==> config.mk <==
export PLATFORM = asap7
export DESIGN_NAME = tempo_beat_gen_flat
export DESIGN_NICKNAME = d
export VERILOG_FILES = /design/src/rtl/tempo_pkg.sv /design/src/rtl/tempo_beat_gen_if.sv /design/src/rtl/beat_counter.sv /design/src/rtl/tempo_beat_gen.sv /design/src/flat_wrapper.sv
export SDC_FILE = /design/constraint.sdc
export NUM_CORES = 1
export LEC_CHECK = 0
export CORE_MARGIN = 1
export CORE_UTILIZATION = 61
export CORNER = WC
export DETAILED_ROUTE_END_ITERATION = 6
export DONT_BUFFER_PORTS = 1
export GPL_ROUTABILITY_DRIVEN = 0
export PLACE_DENSITY = 0.85
export SYNTH_ARGS = -nofsm -noshare
export SYNTH_HDL_FRONTEND = slang
export SYNTH_HIERARCHICAL = 1
export SYNTH_MINIMUM_KEEP_SIZE = 0
export SYNTH_SLANG_ARGS = --single-unit
==> constraint.sdc <==
# times in ps, capacitances in fF
create_clock -name clock -period 820 [get_ports clock]
set_clock_uncertainty 10 [all_clocks]
set_input_delay 123 -clock clock [delete_from_list [all_inputs] [get_ports clock]]
set_output_delay 123 -clock clock [all_outputs]
set_load 1 [all_outputs]
==> src/rtl/tempo_pkg.sv <==
// Shared tempo encoding for the beat generator: signed rate codes and the
// helper that turns a rate into a beat period.
package tempo_pkg;

    typedef logic signed [2:0] rate_t;

    localparam rate_t RATE_X4_SLOW = 3'sd2;
    localparam rate_t RATE_X2_SLOW = 3'sd1;
    localparam rate_t RATE_NORM    = 3'sd0;
    localparam rate_t RATE_X2_FAST = -3'sd1;
    localparam rate_t RATE_X4_FAST = -3'sd2;

    // Positive rates slow the tempo (longer period), negative rates speed it up.
    // Right shifts truncate, so odd bases lose the remainder.
    function automatic int unsigned period_cycles(input int unsigned base, input rate_t r);
        case (r)
            RATE_X4_SLOW: return base << 2;
            RATE_X2_SLOW: return base << 1;
            RATE_X2_FAST: return base >> 1;
            RATE_X4_FAST: return base >> 2;
            default:      return base;
        endcase
    endfunction

endpackage

==> src/rtl/tempo_beat_gen_if.sv <==
// Signal bundle between master_fsm/sequencer and tempo_beat_gen.
interface tempo_beat_gen_if;

    // All signals are levels sampled on the rising clock; there is no
    // valid/ready handshake. beat and rate_err are single-cycle strobes.
    logic              enable;
    logic              shift_left_1;
    logic              shift_left_2;
    logic              shift_right_1;
    logic              shift_right_2;
    logic              beat;
    tempo_pkg::rate_t  rate;
    logic              rate_err;

    modport master (
        output enable,
        output shift_left_1,
        output shift_left_2,
        output shift_right_1,
        output shift_right_2,
        input  beat,
        input  rate,
        input  rate_err
    );

    modport slave (
        input  enable,
        input  shift_left_1,
        input  shift_left_2,
        input  shift_right_1,
        input  shift_right_2,
        output beat,
        output rate,
        output rate_err
    );

endinterface

==> src/rtl/beat_counter.sv <==
// Beat counter: counts enabled cycles against the period selected by rate and
// emits a one-cycle beat on each wrap; restart_i clears the count silently.
module beat_counter
    import tempo_pkg::*;
#(
    parameter int BASE_PERIOD = 1000,
    parameter int CNT_W       = 14
) (
    input  logic  clock,
    input  logic  reset,
    input  logic  enable_i,
    input  logic  restart_i,
    input  rate_t rate_i,
    output logic  beat_o
);

    logic [CNT_W-1:0] cnt_q;
    logic [CNT_W-1:0] cnt_d;
    logic [CNT_W-1:0] period;
    logic [CNT_W-1:0] last_cnt;
    logic             beat_q;
    logic             beat_d;

    assign period   = CNT_W'(period_cycles(BASE_PERIOD, rate_i));
    assign last_cnt = period - CNT_W'(1);

    // ">=" rather than "==" so a count stranded above a freshly shrunk period
    // wraps at once instead of running all the way round the counter.
    always_comb begin
        cnt_d  = cnt_q;
        beat_d = 1'b0;
        if (restart_i) begin
            cnt_d = '0;
        end else if (enable_i) begin
            if (cnt_q >= last_cnt) begin
                cnt_d  = '0;
                beat_d = 1'b1;
            end else begin
                cnt_d = cnt_q + CNT_W'(1);
            end
        end
    end

    always_ff @(posedge clock or posedge reset) begin
        if (reset) begin
            cnt_q  <= '0;
            beat_q <= 1'b0;
        end else begin
            cnt_q  <= cnt_d;
            beat_q <= beat_d;
        end
    end

    assign beat_o = beat_q;

endmodule

==> src/rtl/tempo_beat_gen.sv <==
// Tempo beat generator: decodes master_fsm shift levels into a signed rate and
// drives beat_counter. Optional macro TEMPO_SYNC_RESTART_EN restarts the count on rate change.
module tempo_beat_gen
    import tempo_pkg::*;
#(
    parameter int BASE_PERIOD = 1000,
    parameter int CNT_W       = 14
) (
    input  logic             clock,
    input  logic             reset,
    tempo_beat_gen_if.slave  bus
);

    logic [3:0] shift_vec;
    rate_t      rate_q;
    rate_t      rate_d;
    logic       rate_err_q;
    logic       rate_err_d;
    logic       restart;
    logic       beat;

    assign shift_vec = {bus.shift_left_2, bus.shift_left_1,
                        bus.shift_right_1, bus.shift_right_2};

    // Any multi-hot pattern is rejected outright: rate keeps its old value.
    always_comb begin
        rate_d     = rate_q;
        rate_err_d = 1'b0;
        case (shift_vec)
            4'b0000: rate_d = RATE_NORM;
            4'b1000: rate_d = RATE_X4_SLOW;
            4'b0100: rate_d = RATE_X2_SLOW;
            4'b0010: rate_d = RATE_X2_FAST;
            4'b0001: rate_d = RATE_X4_FAST;
            default: rate_err_d = 1'b1;
        endcase
    end

    always_ff @(posedge clock or posedge reset) begin
        if (reset) begin
            rate_q     <= RATE_NORM;
            rate_err_q <= 1'b0;
        end else begin
            rate_q     <= rate_d;
            rate_err_q <= rate_err_d;
        end
    end

`ifdef TEMPO_SYNC_RESTART_EN
    rate_t rate_prev_q;

    always_ff @(posedge clock or posedge reset) begin
        if (reset) begin
            rate_prev_q <= RATE_NORM;
        end else begin
            rate_prev_q <= rate_q;
        end
    end

    // High for exactly the cycle after rate_q takes a new value.
    assign restart = (rate_q != rate_prev_q);
`else
    assign restart = 1'b0;
`endif

    beat_counter #(
        .BASE_PERIOD (BASE_PERIOD),
        .CNT_W       (CNT_W)
    ) u_beat_counter (
        .clock     (clock),
        .reset     (reset),
        .enable_i  (bus.enable),
        .restart_i (restart),
        .rate_i    (rate_q),
        .beat_o    (beat)
    );

    assign bus.beat     = beat;
    assign bus.rate     = rate_q;
    assign bus.rate_err = rate_err_q;

endmodule
==> src/flat_wrapper.sv <==
// flat-port wrapper written by rule: the top's interface ports become plain ports
module tempo_beat_gen_flat import tempo_pkg::*;
#(
    parameter int BASE_PERIOD = 1000,
    parameter int CNT_W       = 14
)
  (clock, reset, bus_enable, bus_shift_left_1, bus_shift_left_2, bus_shift_right_1, bus_shift_right_2, bus_beat, bus_rate, bus_rate_err);
  tempo_beat_gen_if bus_i ();
  input  logic clock;
  input  logic reset;
  input wire logic [$bits(bus_i.enable)-1:0] bus_enable;
  input wire logic [$bits(bus_i.shift_left_1)-1:0] bus_shift_left_1;
  input wire logic [$bits(bus_i.shift_left_2)-1:0] bus_shift_left_2;
  input wire logic [$bits(bus_i.shift_right_1)-1:0] bus_shift_right_1;
  input wire logic [$bits(bus_i.shift_right_2)-1:0] bus_shift_right_2;
  output wire logic [$bits(bus_i.beat)-1:0] bus_beat;
  output wire logic [$bits(bus_i.rate)-1:0] bus_rate;
  output wire logic [$bits(bus_i.rate_err)-1:0] bus_rate_err;
  assign bus_i.enable = bus_enable;
  assign bus_i.shift_left_1 = bus_shift_left_1;
  assign bus_i.shift_left_2 = bus_shift_left_2;
  assign bus_i.shift_right_1 = bus_shift_right_1;
  assign bus_i.shift_right_2 = bus_shift_right_2;
  assign bus_beat = bus_i.beat;
  assign bus_rate = bus_i.rate;
  assign bus_rate_err = bus_i.rate_err;
  tempo_beat_gen #(.BASE_PERIOD(BASE_PERIOD), .CNT_W(CNT_W)) u_core (.clock(clock), .reset(reset), .bus(bus_i));
endmodule
==> out/qor.yml, run 1 <==
power:
  combPwrFrac_pct: 30.6
  power.static_leakage_uw: 0.181
  p_sw_uw: 12.5
  peakVddDrop_mv: 0.945
  internal-power_uw: 20.7
  p_sw_share_pct: 37.4
  clock_power_share_pct: 28.6
  sequentialPowerShare_pct: 40.8
  p_per_area_nw_per_um2: 1660
cells_and_area:
  n_fill_cell: 171
  multi_input_area_um2: 10.2
  final_area_um2: 20.1
  seq_area_um2: 6.44
  drive_gt1_share_pct: 18.1
  mostFrequentLayoutCells: "25 x INVx1, 17 x DFFASRHQNx1, 17 x TIEHIx1"
  final_common_cell: "INVx1"
  nets: 163
  syn2layout_area_growth_pct: 4.39
  n_antenna_cell: 0
yosys:
  synth-adder-area-share_pct: 0.682
  synth_compound_area_share_pct: 25.9
  yosysSeqAreaShare_pct: 33.5
  synthXorXnorAreaFrac_pct: 3.33
  synthCells: 150
  synth_async_sr_flop_share_pct: 100
  yosysWarnings: 34
  synth_cell_types: 34
  synth_comb_area_leader: "compound AO/OA/AOI/OAI gates"
  netlist_area_um2: 19.2
  yosysTopAreaCell: "DFFASRHQNx1"
  synth.area.top_cells: "DFFASRHQNx1 33%, INVx1 5.7%, AO221x1 5.3%"
  synth_ff_type: "DFFASRHQNx1"
  synth_top_area_share_pct: 33.5
  avgSynthCellArea_um2: 0.128
  synthSimpleGateAreaFrac_pct: 23.1
  synth.ff_latch_count: 17
floorplan:
  row_count: 20
  core-area_um2: 30.0
  ios: 12
  die_h_um: 7.62
  die_area_um2: 58.0
  die_w_um: 7.62
  initial_utilization_pct: 64.1
timing:
  tightest_slew_ps: 169
  setup_viol: 0
  finalMaxSlewViolations: 0
  timing.final.ws_setup_ps: 202
  min_period_ps: 618
  maxSlewHeadroom_pct: 47.2
  rsz0062_at_grt: "no"
  fin_setup_tns_ps: 0
  timing.final.crit_share_pct: 75.4
  hold_viol_final: 0
  max_freq_mhz: 1620
worst_setup_path:
  crit_start: "u_core/bus.rate[1]"
  critPathLaunchType: "register"
  critPathKind: "reg2reg"
  cpMaxStageDelayCell: "DFFASRHQNx1"
  cp_num_buf_inv: 2
  cp_max_fo: 11
  cpLargestDelayFamily: "simple AND/OR/NAND/NOR gates"
  critPathMaxStageDelay_ps: 111
  r2r_start: "u_core/bus.rate[1]"
  arrival_ps: 667
  cp.required_ps: 868
  crit_path_end_kind: "register"
  cp_cell_sequence: "INVx1 > INVx2 > OR3x1 > OA211x2 > OA222x2 > OR5x1 > AND3x1 > AO221x1"
detailed_routing:
  routed_wl_um: 322
  routedWlPerCell_um: 1.65
  first_pass_iters: 3
  vias: 1400
  drt_iter0_drc: 40
  vias_per_cell: 7.18
  ant_nets: 0
  drc: 0
clock_network:
  clockRootBuffer: "BUFx2"
  clock_path_buffers: 2
  h-tree-depth: 1
  cts_resized: 0
  numCtsBuffers: 3
  postCtsSetupRepairBufs: 0
  cts_tree: "built"
  clock_latency_ps: 65
  cts_hold_buf: 0
  clk_pin_slew_worst_paths_ps: 46
  cts_sinks: 17
global_route:
  grt_use_total_pct: 6.99
  grt_pass1_wl_um: 542
  grt-ovfl-total: 0
  grt_max_degree: 14
  grt_pass1_vias: 1319
place:
  dp_hpwl_um: 255
  io_buffers: 0
  place_area_um2: 19.8
  pre_cts_ws_ps: 215
run_status:
  status: "finished, final reports clean"
worst_hold_path:
  hp-class: "in2async"
flow_run:
  drv_cap: 0
[per-stage QoR]
stage	util (%)	std cells	power, uW	hold slack [ps]
2_1_floorplan	-	166	24.9	81.6
3_3_place_gp	65.9	191	23.9	85.3
3_5_place_dp	65.9	191	24.1	89.6
4_1_cts	66.9	195	33.5	21.9
5_1_grt	66.9	195	35.0	18.5
6_report	66.9	195	33.4	21.9
[cell families after synthesis]
kind of cell	Yosys count
simple gates	46
other cells	3
compound gates	38
flops	17
xor+xnor	4
buf+inv	41
fa+ha+maj	1
[cell type report]
| cell class | count | share of cell area [%] |
|---|---|---|
| clock buffers | 4 | 1.45 |
| multi-input cells | 89 | 50.8 |
| well taps | 40 | 5.81 |
| flip-flops and latches | 17 | 32.1 |
| inverters | 26 | 5.73 |
| tie cells | 19 | 4.14 |
[final timing paths]
kind,end,cells past startpoint,slack [ps]
hold reg to reg,u_core/bus.rate[1],1,88
setup / recovery,u_core/u_beat_counter/cnt_q[6],8,202
max in group asynchronous,u_core/u_beat_counter/cnt_q[3],1,704
hold / removal,u_core/bus.rate[1],1,22
min in group clock,u_core/bus.rate_err,2,46
setup reg to reg,u_core/u_beat_counter/cnt_q[6],8,202
[synth_stat cells, types with 3 or more instances]
library cell,number
INVx1,25
DFFASRHQNx1,17
NOR2x1,10
BUFx2,8
OR3x1,8
AO221x1,7
AND5x1,6
OA21x2,6
AND3x1,5
AO21x1,5
AO32x1,5
AOI211x1,5
BUFx3,5
XNOR2x2,4
AND2x2,3
NAND2x1,3
OA211x2,3
OR2x2,3
OR4x1,3
[power groups by stage]
stage	registers (uW)	logic, uW	clock network [uW]
floorplan	13.9	11.0	0
finish	13.6	10.2	9.56
CTS	13.6	10.1	9.80
global placement	14.0	9.96	0
detailed placement	14.0	10.1	0
global route	13.6	10.8	10.5
[sequential cells by signal, indices dropped and copies added, names as in the netlist]
signal and cells:
u_core/u_beat_counter/cnt_q 12, u_core/u_beat_counter/beat_o 1, u_core/bus.rate_err 1, u_core/bus.rate 3
[routing by layer]
metal / global-route usage, % / routed length (um)
M2: 14.7 / 113
M3: 15.5 / 175
M4: 1.63 / 21
M5: 2.02 / 10
M6: 0 / 0
M7: 0 / 0
Note: power is estimated with default switching activity, not from simulation.
==> inputs of run 2 (changes only) <==
clock period = 640 ps   (was 820 ps; I/O delays follow)
==> out/qor.yml, run 2 (synthesized netlist as in run 1, its figures left out) <==
run_status:
  status: "finished, final reports clean"
worst_setup_path:
  cp_max_fo: 11  # unchanged
  critPathMaxStageDelay_ps: 109  # -3 ps
  cp.required_ps: 690  # -178 ps
  critPathLaunchType: "register"
  arrival_ps: 659  # -8 ps
  cpMaxStageDelayCell: "DFFASRHQNx1"
  cp_cell_sequence: "INVx1 > INVx2 > OR3x1 > OA211x2 > OA222x2 > OR5x1 > AND3x1 > AO221x1"
  crit_path_end_kind: "register"
  critPathKind: "reg2reg"
clock_network:
  clockRootBuffer: "BUFx2"
  clk_pin_slew_worst_paths_ps: 46  # about the same
  cts_resized: 0  # unchanged
  clock_latency_ps: 65  # about the same
  clock_path_buffers: 2  # unchanged
  postCtsSetupRepairBufs: 0  # unchanged
  cts_sinks: 17  # unchanged
  cts_hold_buf: 1  # +1
  h-tree-depth: 1  # unchanged
  cts_tree: "built"
  numCtsBuffers: 3  # unchanged
cells_and_area:
  utilization_pct: 67.7  # +0.78 points
  syn2layout_area_growth_pct: 5.60
  final_common_cell: "INVx1"
  n_fill_cell: 173  # +1.2%
  largest_register_ffs: 12  # unchanged
  regMostFlops: "u_core/u_beat_counter/cnt_q"
  drive_gt1_share_pct: 19.6  # +1.6 points
  multi_input_area_um2: 10.2  # unchanged
  n_antenna_cell: 0  # unchanged
  seq_area_um2: 6.44  # unchanged
  nets: 166  # +1.8%
  mostFrequentLayoutCells: "25 x INVx1, 17 x DFFASRHQNx1, 17 x TIEHIx1"
timing:
  hold_viol_final: 0  # unchanged
  timing.final.ws_setup_ps: 31.7  # -170 ps
  min_period_ps: 608  # -9.93 ps
  timing.final.crit_share_pct: 95.0  # +20 points
  max_freq_mhz: 1640  # +1.6%
  finalMaxSlewViolations: 0  # unchanged
  setup_viol: 0  # unchanged
  holdWs_ps: 20.4  # -1.44 ps
  maxSlewHeadroom_pct: 45.3  # -1.9 points
  tightest_slew_ps: 175  # +6.11 ps
  fin_setup_tns_ps: 0  # unchanged
  rsz0062_at_grt: "no"
power:
  p_sw_uw: 16.3  # +30%
  power.static_leakage_uw: 0.185  # +2.0%
  clock_power_share_pct: 28.5  # about the same
  internal-power_uw: 27.0  # +30%
  sequentialPowerShare_pct: 40.0  # -0.8 points
  p_sw_share_pct: 37.4  # +0.054 points
  total_power_uw: 43.4  # +30%
  peakVddDrop_mv: 1.02  # +7.8%
  combPwrFrac_pct: 31.5  # +0.9 points
  p_per_area_nw_per_um2: 2140  # +29%
detailed_routing:
  drt_iter0_drc: 34  # -15%
  vias_per_cell: 6.92  # -3.6%
  drc: 0  # unchanged
  ant_nets: 0  # unchanged
  first_pass_iters: 3  # unchanged
  routed_wl_um: 326  # +1.2%
  routedWlPerCell_um: 1.65  # -0.29%
  vias: 1371  # -2.1%
floorplan:
  ios: 12  # unchanged
  row_count: 20  # unchanged
  initial_utilization_pct: 64.1  # unchanged
  core-area_um2: 30.0  # unchanged
  die_w_um: 7.62  # unchanged
  die_h_um: 7.62  # unchanged
  die_area_um2: 58.0  # unchanged
place:
  pre_cts_ws_ps: 44.3  # -171 ps
  io_buffers: 0  # unchanged
  dp_hpwl_um: 261  # +2.6%
global_route:
  grt-ovfl-total: 0  # unchanged
  grt_pass1_vias: 1311  # -0.61%
  grt_pass1_wl_um: 552  # +1.8%
  grt_use_total_pct: 7.19  # +0.20 points
  grt_max_degree: 14  # unchanged
worst_hold_path:
  hp-class: "in2reg"
flow_run:
  drv_cap: 0  # unchanged
-- run 2: routing by layer --
layer / vias to the layer above / routed length, um / global-route usage, %
M7: - / 0 / 0
M2: 765 / 118 / 14.8
M6: 0 / 0 / 0
M3: 67 / 182 / 16.3
M1: 528 / - / -
M5: 0 / 7 / 1.59
M4: 11 / 17 / 2.05
-- run 2: worst max-delay path, delay by kind of cell, from the launching register on --
family | cells | cell delay [ps]
AO/OA/AOI/OAI | 3 | 155
AND/OR/NAND/NOR | 3 | 226
buffers and inverters | 2 | 102
flip-flops | 1 | 109
-- run 2: power groups by stage --
stage,Sequential [uW],Combinational [uW],Clock (uW)
2_1_floorplan,17.8,14.1,0
3_3_place_gp,17.9,13.2,0
3_5_place_dp,17.9,13.4,0
4_1_cts,17.4,13.5,12.4
5_1_grt,17.5,14.3,13.5
6_report,17.4,13.7,12.4
-- run 2: area by class of cell --
class,count,area share (%)
Clock buffer,4,1.43
Inverter,26,5.67
Tie cell,19,4.09
Sequential cell,17,31.7
Tap cell,40,5.74
Multi-Input combinational cell,89,50.2
Timing Repair Buffer,3,1.15
-- run 2: worst paths after layout --
path                                    start  cells after the start                        endpoint  slack (ps)
setup reg to reg           u_core/bus.rate[1]                      8  u_core/u_beat_counter/cnt_q[5]          32
min in group asynchronous               reset                      2              u_core/bus.rate[0]          22
max in group asynchronous               reset                      1  u_core/u_beat_counter/cnt_q[5]         550
hold reg to reg            u_core/bus.rate[1]                      1              u_core/bus.rate[1]          86
setup / recovery           u_core/bus.rate[1]                      8  u_core/u_beat_counter/cnt_q[5]          32
hold / removal               bus_shift_left_1                      2             u_core/bus.rate_err          20
-- run 2: stage by stage --
step | area, um^2 | instances
3_3_place_gp | 20.0 | 193
2_1_floorplan | 19.9 | 166
3_5_place_dp | 20.0 | 193
6_report | 20.3 | 198
5_1_grt | 20.3 | 198
4_1_cts | 20.3 | 198
==> inputs of run 3 (changes only) <==
clock period = 590 ps   (was 640 ps; I/O delays follow)
==> out/qor.yml, run 3 (synthesized netlist as in run 1, its figures left out) <==
run_status:
  status: "finished, final reports clean"
cells_and_area:
  n_antenna_cell: 0  # unchanged
  final_cells: 205  # +3.5%
  nets: 173  # +4.2%
  final_common_cell: "INVx1"
  drive_gt1_share_pct: 24.2  # +4.6 points
  multi_input_area_um2: 10.2  # +0.14%
  n_fill_cell: 144  # -17%
  syn2layout_area_growth_pct: 8.33
  mostFrequentLayoutCells: "24 x INVx1, 17 x DFFASRHQNx1, 17 x TIEHIx1"
  final_area_um2: 20.8  # +2.6%
  regMostFlops: "u_core/u_beat_counter/cnt_q"
  seq_area_um2: 6.44  # unchanged
  largest_register_ffs: 12  # unchanged
clock_network:
  clockRootBuffer: "BUFx2"
  clock_latency_ps: 67  # +2 ps
  numCtsBuffers: 3  # unchanged
  postCtsSetupRepairBufs: 0  # unchanged
  h-tree-depth: 1  # unchanged
  clock_path_buffers: 2  # unchanged
  cts_sinks: 17  # unchanged
  cts_tree: "built"
  clk_pin_slew_worst_paths_ps: 50  # +4 ps
worst_setup_path:
  critPathLaunchType: "register"
  crit_path_end_kind: "register"
  critPathKind: "reg2reg"
  cp.required_ps: 640  # -50 ps
  arrival_ps: 628  # -31 ps
  cp_max_fo: 11  # unchanged
timing:
  finalMaxSlewViolations: 0  # unchanged
  timing.final.ws_setup_ps: 12.8  # -18.8 ps
  min_period_ps: 577  # -31.2 ps
  max_freq_mhz: 1730  # +5.4%
  timing.final.crit_share_pct: 97.8  # +2.8 points
  maxSlewHeadroom_pct: 44.7  # -0.52 points
  rsz0062_at_grt: "no"
  fin_setup_tns_ps: 0  # unchanged
  tightest_slew_ps: 177  # +1.65 ps
  hold_viol_final: 0  # unchanged
  setup_viol: 0  # unchanged
detailed_routing:
  routedWlPerCell_um: 1.67  # +1.3%
  first_pass_iters: 2  # -1
  vias: 1466  # +6.9%
  drc: 0  # unchanged
  vias_per_cell: 7.15  # +3.3%
  routed_wl_um: 342  # +4.9%
  drt_iter0_drc: 59  # +74%
  ant_nets: 0  # unchanged
global_route:
  grt.busiest_layer: "M3"
  grt_max_degree: 14  # unchanged
  grt_pass1_wl_um: 567  # +2.7%
  grt_pass1_vias: 1331  # +1.5%
  m3_usage_pct: 16.0  # -0.27 points
  use_m4_pct: 2.19  # +0.14 points
  grt_use_m2_pct: 15.9  # +1.0 points
  grt-ovfl-total: 0  # unchanged
  grt_use_total_pct: 7.29  # +0.099 points
floorplan:
  initial_utilization_pct: 64.1  # unchanged
  ios: 12  # unchanged
  die_h_um: 7.62  # unchanged
  die_area_um2: 58.0  # unchanged
  die_w_um: 7.62  # unchanged
  row_count: 20  # unchanged
  core-area_um2: 30.0  # unchanged
place:
  pre_cts_ws_ps: -0.124  # -44.4 ps
  dpl.cell_count: 200  # +3.6%
  dp_hpwl_um: 267  # +2.2%
  place_area_um2: 20.5  # +2.5%
  io_buffers: 0  # unchanged
power:
  peakVddDrop_mv: 1.75  # +72%
  power.static_leakage_uw: 0.193  # +4.6%
  p_per_area_nw_per_um2: 2360  # +10%
flow_run:
  drv_cap: 0  # unchanged
worst_hold_path:
  hp-class: "in2reg"
-- run 3: cell types whose count changed in the layout (fill, tap and decap cells not counted) --
| cell | change |
|---|---|
| AND3x1 | -1 |
| INVx2 | +1 |
| BUFx3 | -1 |
| AND3x2 | +1 |
| BUFx2 | +8 |
| INVx1 | -1 |
-- run 3: metrics by stage --
stage / hold WS, ps / utilization [%] / power, uW
CTS: 10.2 / 69.4 / 48.8
global route: 10.4 / 69.4 / 50.6
floorplan: 63.1 / - / 34.5
detailed placement: 65.1 / 68.1 / 35.4
global placement: 64.1 / 68.1 / 35.1
finish: 9.04 / 69.4 / 49.2
-- run 3: worst paths after layout --
| check | slack [ps] | from | cells after the start | to |
|---|---|---|---|---|
| setup / recovery | 13 | u_core/bus.rate[1] | 8 | u_core/u_beat_counter/cnt_q[5] |
| hold / removal | 9 | bus_shift_left_1 | 2 | u_core/bus.rate_err |
| setup reg to reg | 13 | u_core/bus.rate[1] | 8 | u_core/u_beat_counter/cnt_q[5] |
| hold reg to reg | 93 | u_core/bus.rate[2] | 1 | u_core/bus.rate[2] |
| max in group asynchronous | 508 | reset | 1 | u_core/u_beat_counter/beat_o |
| min in group asynchronous | 12 | reset | 2 | u_core/bus.rate_err |
-- run 3: repair_timing --
item / 4_1_cts / 5_1_grt
hold endpoints to repair: 4 / 0
gates resized for setup: 1 / 1
setup endpoints to repair: 1 / 7
hold buffers: 1 / 0
-- run 3: per-layer routing --
metal / routed length [um] / vias up
M7: 0 / -
M6: 0 / 0
M5: 8 / 0
M4: 36 / 15
M3: 184 / 122
M2: 113 / 787
M1: - / 542
-- run 3: power by group --
part           switching, uW  internal, uW  leakage, uW  total [uW]
combinational           9.31          7.02        0.156        16.5
clock                   8.45          5.37      0.00377        13.8
sequential             0.835          18.0       0.0336        18.8
-- run 3: final cells by class --
cell class | count | area share, %
sequential | 17 | 30.9
tap | 40 | 5.59
clock buffer | 4 | 1.40
timing repair buffer | 10 | 3.50
multi-input combinational | 89 | 49.0
tie | 19 | 3.99
inverter | 26 | 5.59
-- run 3: critical path, stage by stage, from the launching register on --
cell and delay (ps):
DFFASRHQNx1 103, INVx1 56, INVx2 22, OR3x1 59, OA211x2 54, OA222x2 47, OR5x1 107, AND3x2 60
AO221x1 50
